<file path="config.mk">
export PLATFORM = ihp-sg13g2
export DESIGN_NAME = mem_arbiter
export DESIGN_NICKNAME = d
export VERILOG_FILES = /design/src/rtl/mem_arb_pkg.sv /design/src/rtl/rr_arb2.sv /design/src/rtl/mem_arbiter.sv
export SDC_FILE = /design/constraint.sdc
export NUM_CORES = 2
export LEC_CHECK = 0
export BUFFER_PORTS_ARGS = -buffer_cell sg13g2_buf_4
export CAP_MARGIN = 30
export CELL_PAD_IN_SITES_DETAIL_PLACEMENT = 1
export CELL_PAD_IN_SITES_GLOBAL_PLACEMENT = 2
export CORE_AREA = 20 20 656 659
export CTS_BUF_LIST = sg13g2_buf_8
export DETAILED_ROUTE_END_ITERATION = 7
export DIE_AREA = 0 0 676 679
export HOLD_SLACK_MARGIN = 0.12
export PLACE_DENSITY_LB_ADDON = 0.25
export SETUP_SLACK_MARGIN = 0.5
export SLEW_MARGIN = 25
export SYNTH_ARGS = -nofsm -noshare
export SYNTH_HDL_FRONTEND = slang
export SYNTH_HIERARCHICAL = 1
export SYNTH_SLANG_ARGS = --single-unit
</file>
<file path="constraint.sdc">
create_clock -name clk -period 46.6 [get_ports clk]
set_clock_uncertainty 0.2 [all_clocks]
set_input_delay 0 -clock clk [delete_from_list [all_inputs] [get_ports clk]]
set_output_delay 0 -clock clk [all_outputs]
set_load 0.03 [all_outputs]
</file>
<file path="src/rtl/mem_arb_pkg.sv">
`default_nettype none
// ============================================================================
// Module      : mem_arb_pkg
// Description : Shared types and helpers for the line-fill/writeback arbiter.
// Revision    : 1.0 - initial release
// ============================================================================
package mem_arb_pkg;

    typedef enum logic [2:0] {
        IDLE = 3'd0,
        AR   = 3'd1,
        R    = 3'd2,
        AW   = 3'd3,
        W    = 3'd4,
        B    = 3'd5,
        DONE = 3'd6
    } arb_state_t;

    localparam logic [1:0] AXI_BURST_INCR = 2'b01;

    // Ceiling log2; used for beat-counter width, AXI size and line offset.
    function automatic int log2Ceil(input int value);
        int result;
        result = 0;
        for (int i = 0; i < 31; i++) begin
            if ((1 << i) < value) result = i + 1;
        end
        return result;
    endfunction

endpackage
`default_nettype wire

</file>
<file path="src/rtl/rr_arb2.sv">
`default_nettype none
// ============================================================================
// Module      : rr_arb2
// Description : Two-way round-robin picker; favours the requester not granted
//               most recently when both are asking.
// Revision    : 1.0 - initial release
// ============================================================================
module rr_arb2 (
    input  logic       clk,
    input  logic       reset,
    input  logic [1:0] req,
    input  logic       en,
    output logic       gnt_idx,
    output logic       gnt_valid
);

    logic r_last;

    always_comb begin
        gnt_valid = |req;
        if (req == 2'b11) gnt_idx = ~r_last;
        else              gnt_idx = req[1];
    end

    // Reset to 1 so requester 0 wins the first contention.
    always_ff @(posedge clk or posedge reset) begin
        if (reset)                  r_last <= 1'b1;
        else if (en && gnt_valid)   r_last <= gnt_idx;
    end

endmodule
`default_nettype wire

</file>
<file path="src/rtl/mem_arbiter.sv">
`default_nettype none
// ============================================================================
// Module      : mem_arbiter
// Description : Serialises cache-line fills/writebacks from two requesters
//               onto one AXI4 master port as fixed-length INCR bursts.
// Revision    : 1.0 - initial release
// ============================================================================
module mem_arbiter
    import mem_arb_pkg::*;
#(
    parameter int ADDR_W     = 64,
    parameter int DATA_W     = 64,
    parameter int LINE_BEATS = 8
) (
    input  logic                         clk,
    input  logic                         reset,
    input  logic [1:0]                   req,
    input  logic [1:0]                   we,
    input  logic [ADDR_W-1:0]            addr0,
    input  logic [ADDR_W-1:0]            addr1,
    input  logic [DATA_W*LINE_BEATS-1:0] wline0,
    input  logic [DATA_W*LINE_BEATS-1:0] wline1,
    output logic [1:0]                   done,
    output logic [DATA_W*LINE_BEATS-1:0] rline,
    output logic                         stall_miss1,
    output logic                         stall_miss2,
    output logic                         arvalid,
    input  logic                         arready,
    output logic [ADDR_W-1:0]            araddr,
    output logic [7:0]                   arlen,
    output logic [2:0]                   arsize,
    output logic [1:0]                   arburst,
    input  logic                         rvalid,
    output logic                         rready,
    input  logic [DATA_W-1:0]            rdata,
    input  logic                         rlast,
    output logic                         awvalid,
    input  logic                         awready,
    output logic [ADDR_W-1:0]            awaddr,
    output logic [7:0]                   awlen,
    output logic [2:0]                   awsize,
    output logic [1:0]                   awburst,
    output logic                         wvalid,
    input  logic                         wready,
    output logic [DATA_W-1:0]            wdata,
    output logic                         wlast,
    input  logic                         bvalid,
    output logic                         bready
);

    localparam int                  c_BEAT_W     = log2Ceil(LINE_BEATS);
    localparam int                  c_OFFSET_W   = log2Ceil(LINE_BEATS * DATA_W / 8);
    localparam int                  c_LINE_W     = DATA_W * LINE_BEATS;
    localparam logic [c_BEAT_W-1:0] c_LAST_BEAT  = c_BEAT_W'(LINE_BEATS - 1);
    localparam logic [ADDR_W-1:0]   c_ALIGN_MASK = {ADDR_W{1'b1}} << c_OFFSET_W;
    localparam logic [7:0]          c_AXI_LEN    = 8'(LINE_BEATS - 1);
    localparam logic [2:0]          c_AXI_SIZE   = 3'(log2Ceil(DATA_W / 8));

    arb_state_t            r_state;
    arb_state_t            w_nextState;
    logic [c_BEAT_W-1:0]   r_beat;
    logic                  r_gntIdx;
    logic [ADDR_W-1:0]     r_addr;
    logic [c_LINE_W-1:0]   r_wline;
    logic [c_LINE_W-1:0]   r_rline;

    logic w_gntIdx;
    logic w_gntValid;
    logic w_grant;
    logic w_lastBeat;
    logic w_rBeatFire;
    logic w_wBeatFire;
    logic w_unused;

    // Burst length is fixed, so rlast carries no extra information.
    assign w_unused = rlast;

    rr_arb2 u_rrArb (
        .clk       (clk),
        .reset     (reset),
        .req       (req),
        .en        (r_state == IDLE),
        .gnt_idx   (w_gntIdx),
        .gnt_valid (w_gntValid)
    );

    assign w_grant     = (r_state == IDLE) && w_gntValid;
    assign w_lastBeat  = (r_beat == c_LAST_BEAT);
    assign w_rBeatFire = (r_state == R) && rvalid;
    assign w_wBeatFire = (r_state == W) && wready;

    always_ff @(posedge clk or posedge reset) begin
        if (reset) r_state <= IDLE;
        else       r_state <= w_nextState;
    end

    always_comb begin
        w_nextState = r_state;
        case (r_state)
            IDLE: if (w_gntValid) w_nextState = we[w_gntIdx] ? AW : AR;
            AR:   if (arready) w_nextState = R;
            R:    if (rvalid && w_lastBeat) w_nextState = DONE;
            AW:   if (awready) w_nextState = W;
            W:    if (wready && w_lastBeat) w_nextState = B;
            B:    if (bvalid) w_nextState = DONE;
            DONE: w_nextState = IDLE;
            default: w_nextState = IDLE;
        endcase
    end

    always_comb begin
        arvalid = 1'b0;
        rready  = 1'b0;
        awvalid = 1'b0;
        wvalid  = 1'b0;
        bready  = 1'b0;
        done    = 2'b00;
        case (r_state)
            AR:   arvalid = 1'b1;
            R:    rready  = 1'b1;
            AW:   awvalid = 1'b1;
            W:    wvalid  = 1'b1;
            B:    bready  = 1'b1;
            DONE: done[r_gntIdx] = 1'b1;
            default: ;
        endcase
    end

    // Request inputs are captured once at grant; the beat counter wraps to
    // zero on the final beat because LINE_BEATS is a power of two.
    always_ff @(posedge clk or posedge reset) begin
        if (reset) begin
            r_beat   <= '0;
            r_gntIdx <= 1'b0;
            r_addr   <= '0;
            r_wline  <= '0;
            r_rline  <= '0;
        end else begin
            if (w_grant) begin
                r_gntIdx <= w_gntIdx;
                r_addr   <= (w_gntIdx ? addr1 : addr0) & c_ALIGN_MASK;
                r_wline  <= w_gntIdx ? wline1 : wline0;
                r_beat   <= '0;
            end
            if (w_rBeatFire) begin
                r_rline[int'(r_beat) * DATA_W +: DATA_W] <= rdata;
                r_beat <= r_beat + 1'b1;
            end
            if (w_wBeatFire) r_beat <= r_beat + 1'b1;
        end
    end

    assign araddr  = r_addr;
    assign arlen   = c_AXI_LEN;
    assign arsize  = c_AXI_SIZE;
    assign arburst = AXI_BURST_INCR;
    assign awaddr  = r_addr;
    assign awlen   = c_AXI_LEN;
    assign awsize  = c_AXI_SIZE;
    assign awburst = AXI_BURST_INCR;
    assign wdata   = r_wline[int'(r_beat) * DATA_W +: DATA_W];
    assign wlast   = (r_state == W) && w_lastBeat;
    assign rline   = r_rline;

    assign stall_miss1 = req[0] & ~done[0];
    assign stall_miss2 = req[1] & ~done[1];

endmodule
`default_nettype wire

</file>
* Word level (Yosys, flattened, before mapping)
Cells that the tools add are included.
W data, S select, Z words.
** Cells by class
- Muxes and demuxes :: 25
- Bitwise operators :: 5
- Order comparisons :: 3
- Add/subtract/negate cells :: 2
- Equal/unequal tests :: 14
- Shifts and indexed selects :: 3
- Reductions and logical operators :: 11
** Operators by type and width (count)
- $bwmux W512 :: 1
- $mux W512 :: 1
- $shift A64 B33 Y512 const A :: 1
- $shiftx A512 B10 Y64 :: 1
- $shiftx A64 B33 Y512 :: 1
- $mux W64 :: 1
- $neg A9 Y33 :: 1
- $mux W3 :: 9
- $pmux W3 S6 :: 1
- $eq A3 B3 Y1 const B :: 4
- $mux W1 :: 9
- $ne A2 B2 Y1 const B :: 4
- $logic_and A1 B1 Y1 :: 7
- $eq A3 B2 Y1 const B :: 2
- $reduce_and A6 Y1 :: 1
- $lt A1 B2 Y1 const B :: 2
- $mux W2 :: 2
- $ne A2 B1 Y1 const B :: 2
- $add A3 B1 Y3 const B :: 1
- $eq A3 B1 Y1 const B :: 1
- $logic_not A3 Y1 :: 1
- $not A1 Y1 :: 3
- $reduce_bool A3 Y1 :: 1
- $and A1 B1 Y1 :: 2
- other kinds (4) :: 4
** Storage, ports and cells
- Input bits :: 1228
- Output and inout bits :: 740
- Word-level logic and storage cells :: 70
- Register bits after elaboration :: 1090

* Longest topological paths before layout
- Depth in word-level cells :: 7
- Mapped depth :: 10
- Depth with buffers taken out :: 5

* Hierarchy
Netlist, hierarchy kept.
** By module, submodules not included
- mem_arbiter :: times used 1, sequential area each 53348.8 µm², cells an instance 4680, area an instance 95201.5 µm²
- rr_arb2 :: times used 1, sequential area each 49.0 µm², cells an instance 8, area an instance 108.9 µm²

* Worst setup path after synthesis
OpenSTA, ideal clock, no wires.
- Path type :: register -> register
- From :: reg r_state[1]
- To :: reg r_rline[0] (netlist: rline[0])
- Slack :: 45.186 ns
- Path buffers :: 5
- Arrival time :: 1.091 ns
- Setup time :: 0.122 ns
- Clock period less this slack :: 1.414 ns
- Stages on the path, launching flop included :: 10
- Data required time :: 46.278 ns
- Path through :: dfrbpq_1 -> buf_8 -> nor2b_2 -> buf_8 -> nand2_2 -> buf_4 -> nor4_2 -> buf_8 -> buf_16 -> mux2_1
** Between the ends
- Word-level cells in the longest chain between the ends :: 2
** Ends and longest elaborated chain
- from (decl) :: line mem_arbiter.sv:59 : arb_state_t r_state;
- from (signal assigned) :: line mem_arbiter.sv:94 : else r_state <= w_nextState;
- $eq A3 B2 Y1 :: line mem_arbiter.sv:89 : assign w_rBeatFire = (r_state == R) && rvalid;
- $logic_and A1 B1 Y1 :: line mem_arbiter.sv:89
- to (signal, indexed assignment) :: line mem_arbiter.sv:146 : r_rline[int'(r_beat) * DATA_W +: DATA_W] <= rdata;
- to (decl) :: line mem_arbiter.sv:65 : logic [c_LINE_W-1:0] r_rline;
No other way between the ends.
A chain may end at the register's enable or synchronous reset.

* Final worst setup path
- From :: in req[0]
- To :: reg r_wline[186]
** Between the ends
- Word-level cells in the longest chain between the ends :: 3
- Elaborated cells on any way between the ends :: 5
- Classes of those cells :: eq/ne: 1; mux: 2; reduce/logical: 2
** Ends and longest elaborated chain
- from (decl) :: line mem_arbiter.sv:17 : input logic [1:0] req,
- $eq A2 B2 Y1 :: line rr_arb2.sv:21 : if (req == 2'b11) gnt_idx = ~r_last;
- $mux W1 :: line rr_arb2.sv:21
- net w_gntIdx :: line mem_arbiter.sv:67 : logic w_gntIdx;
- $mux W512 :: line mem_arbiter.sv:142 : r_wline <= w_gntIdx ? wline1 : wline0;
- to (signal assigned) :: line mem_arbiter.sv:142
- to (decl) :: line mem_arbiter.sv:64 : logic [c_LINE_W-1:0] r_wline;
The timed path passes the listed nets, and every way through them passes these cells.

==> summary.md <==
| Metric | Value |
|---|---|
| Share of cells above drive strength 1 | 22.6% |
| GP Congestion | 0.646 |
| Total GRT Usage | 11.3% |
| Mapped Avg Cell Area | 20.3 um^2 |
| Yosys top cell by area | dfrbpq_1 |
| Final instance area | 0.167 mm^2 |
| Resize count post-CTS | 0 |
| FF-to-FF Start | u_rrArb/r_last$_DFFE_PP1P_ |
| Setup TNS | 0 ns |
| Initial antenna violation count | 39 |
| Hold path endpoint | r_wline[101]$_DFFE_PP0P_ |
| Maximum clock insertion buffer count | 4 |
| Remaining global-route overflow | 0 |
| First-pass GRT wire length | 555000 um |
| # setup viols final | 0 |
| R2R Path End | r_wline[186]$_DFFE_PP0P_ |
| Max-fanout violation count | 1 |
| Cells after Synth | 4688 |
| Actual slew at the worst max-slew pin | 1.02 ns |
| Final Non-Filler Cells | 9443 |
| GRT busiest layer | Metal2 |
| Worst-Skew Late Latency | 0.49 ns |
| Final wirelength | 438000 um |
| Vias | 55076 |
| Postcts setup bufs | 0 |
| Slowest stage delay, CP | 0.45 ns |
| CTS root buf | buf_8 |
| Initial Util | 23.6% |
| Synthesized area | 0.0953 mm^2 |
| Status | finished, violations left |
| Avg Vias per Cell | 5.83 |
| Ys flop type | dfrbpq_1 |
| Full die area | 0.459 mm^2 |
| Grt Metal4 use | 0.0803% |
| H-tree Lvls | 5 |
| Row count | 168 |
| Max-Cap Viols | 0 |
| Post-DP HPWL | 349000 um |
| Post-Place Cells | 6797 |
| DRC Markers | 0 |
| CP most frequent cell | buf_1 |
| Power per Cell Area | 27.2 mW/mm^2 |
| Metal2 usage in global routing | 27.3% |
| Crit path cell chain | dlygate4sd3_1 -> buf_4 -> dlygate4sd3_1 -> nand2b_1 -> and2_1 -> buf_1 -> buf_1 -> buf_1 -> buf_1 -> buf_1 -> buf_1 -> buf_1 -> buf_1 -> buf_1 -> buf_1 -> buf_1 -> nor2b_1 -> a21oi_1 -> dlygate4sd3_1 -> o21ai_1 -> dlygate4sd3_1 |
| Reg clk slew, reported paths | 0.04 ns |
| Leakage power | 15800 nW |
| Failing checks | max-fanout violations |
| Clock sink count | 1090 |
| CP arrival | 4.63 ns |
| Worst r2r path cells | 18 |
| Final-stage net count | 10643 |
| Netlist cell types | 31 |
| Post-route setup slack | 42.15 ns |
| CP Data Required Time | 46.79 ns |
| RSZ-0062 raised after global routing | false |
| Most common cell in the synthesized netlist | dfrbpq_1 |
| TritonRoute pass-1 iters | 5 |
| Final min period | 4.45 ns |
| P&R area growth vs syn | 75.0% |
| Die Wd | 676 um |
| CP startpoint kind | primary input |
| Core Region | 0.404 mm^2 |
| Endpoints failing hold | 0 |
| Final period utilization | 9.54% |
| Die Y | 679 um |
| Post-synth top area share | 56.0% |
| Well Taps | 0 |
| Synth top area cells | dfrbpq_1, mux2_1, nor2b_1 |
| Fmax | 225 MHz |
| GR Metal3 Demand/Resource | 18.6% |
| Vias in the first global route | 54442 |
| Hold Crit Depth | 2 |
| DR WL/cell | 46.4 um |
| PortBufs | 1916 |
| R2R Setup Slk | 42.35 ns |
| Largest net degree at the start of global routing | 17 |
| CTS tree | done |
| FF+latch count, synth | 1090 |
| CTS Buf Count | 188 |
| I/O Pins | 1968 |
| Hold Path Origin | r_wline[101]$_DFFE_PP0P_ |
| Placed standard-cell area | 0.122 mm^2 |
| Hold_ws | 0.0912 ns |
| Worst-path fanout max | 8 |
| CTS Hold Bufs | 1404 |
| Slew Limit Fails | 0 |
| DP Worst Slack | 43.03 ns |
| Synth Warn # | 4 |
| Rel. slew slack | 59.2% |
| Crit path kind | in -> reg |
| VDD IR max | 714 uV |
| Post-route ant nets | 0 |
| Crit-path slowest cell | dlygate4sd3_1 |
| Hold Crit Class | reg -> reg |
| Synth cell count leaders | dfrbpq_1, mux2_1, nor2b_1 |
| Register area share after synthesis | 56.0% |
| Initial drt markers | 3140 |
| Critical path endpoint category | register |
logic make-up after synthesis:
family	after synthesis	synth area share (%)
AOI/OAI and AO/OA	1152	11.0
DFF	1090	56.0
muxes	708	16.2
other	2	0.0152
and+or+nand+nor	1195	10.3
buffers and inverters	541	6.48
state kept, by name, summed over array words and instances, names as in the netlist:
name,cells
rline,512
r_wline,512
r_beat,3
r_state,3
r_gntIdx,1
u_rrArb/r_last,1
araddr,58
how the worst max path moves through the flow:
| stage | startpoint | to | depth (start not counted) |
|---|---|---|---|
| after floorplan | reset | araddr[10]$_DFFE_PP0P_ | 1 |
| after global placement | u_rrArb/r_last$_DFFE_PP1P_ | r_wline[186]$_DFFE_PP0P_ | 16 |
| after detailed placement | reset | r_wline[189]$_DFFE_PP0P_ | 14 |
| after CTS | req[0] | r_wline[182]$_DFFE_PP0P_ | 21 |
| after global routing | req[0] | r_wline[186]$_DFFE_PP0P_ | 20 |
| final | req[0] | r_wline[186]$_DFFE_PP0P_ | 21 |
metal layers:
layer,vias up,wire (um)
Metal5,-,246
Metal4,26,11100
Metal1,26559,-
Metal2,27312,234000
Metal3,1179,193000
report_power, final:
part           internal, mW  switching [mW]
combinational          1.09           0.887
sequential             1.79           0.156
clock                 0.319           0.271
worst max-delay path: cells and delay by family:
| kind | cells | cell delay, ns |
|---|---|---|
| buffers and inverters | 16 | 4.12 |
| AOI/OAI and AO/OA | 2 | 0.18 |
| and+or+nand+nor | 3 | 0.33 |
layout by cell type (no fill, tap or decap), drive strengths merged, types with 6 or more instances in the layout:
cell type,instances
and2,7
antennanp,6
nor3,6
mux4,128
tielo,26
tiehi,12
mux2,580
dfrbpq,1090
buf,2809
a21oi,572
inv,17
nand2,578
o21ai,576
dlygate4sd3,2428
nor2b,582
final cells by class:
cell class / count / area [um^2]
Fill cell: 26654 / 237000
Tie cell: 38 / 276
Clock buffer: 201 / 4740
Clock inverter: 11 / 68.9
Timing Repair Buffer: 5036 / 72500
Multi-Input combinational cell: 3055 / 35700
Antenna cell: 6 / 32.7
Inverter: 6 / 32.7
Sequential cell: 1090 / 53400
stage by stage:
stage,total power [mW],utilization [%]
2_1_floorplan,2.84,-
3_3_place_gp,3.39,30.3
3_5_place_dp,3.40,30.3
4_1_cts,4.28,37.2
5_1_grt,4.71,41.3
6_report,4.53,41.3
(Power assumes the default switching activity.)
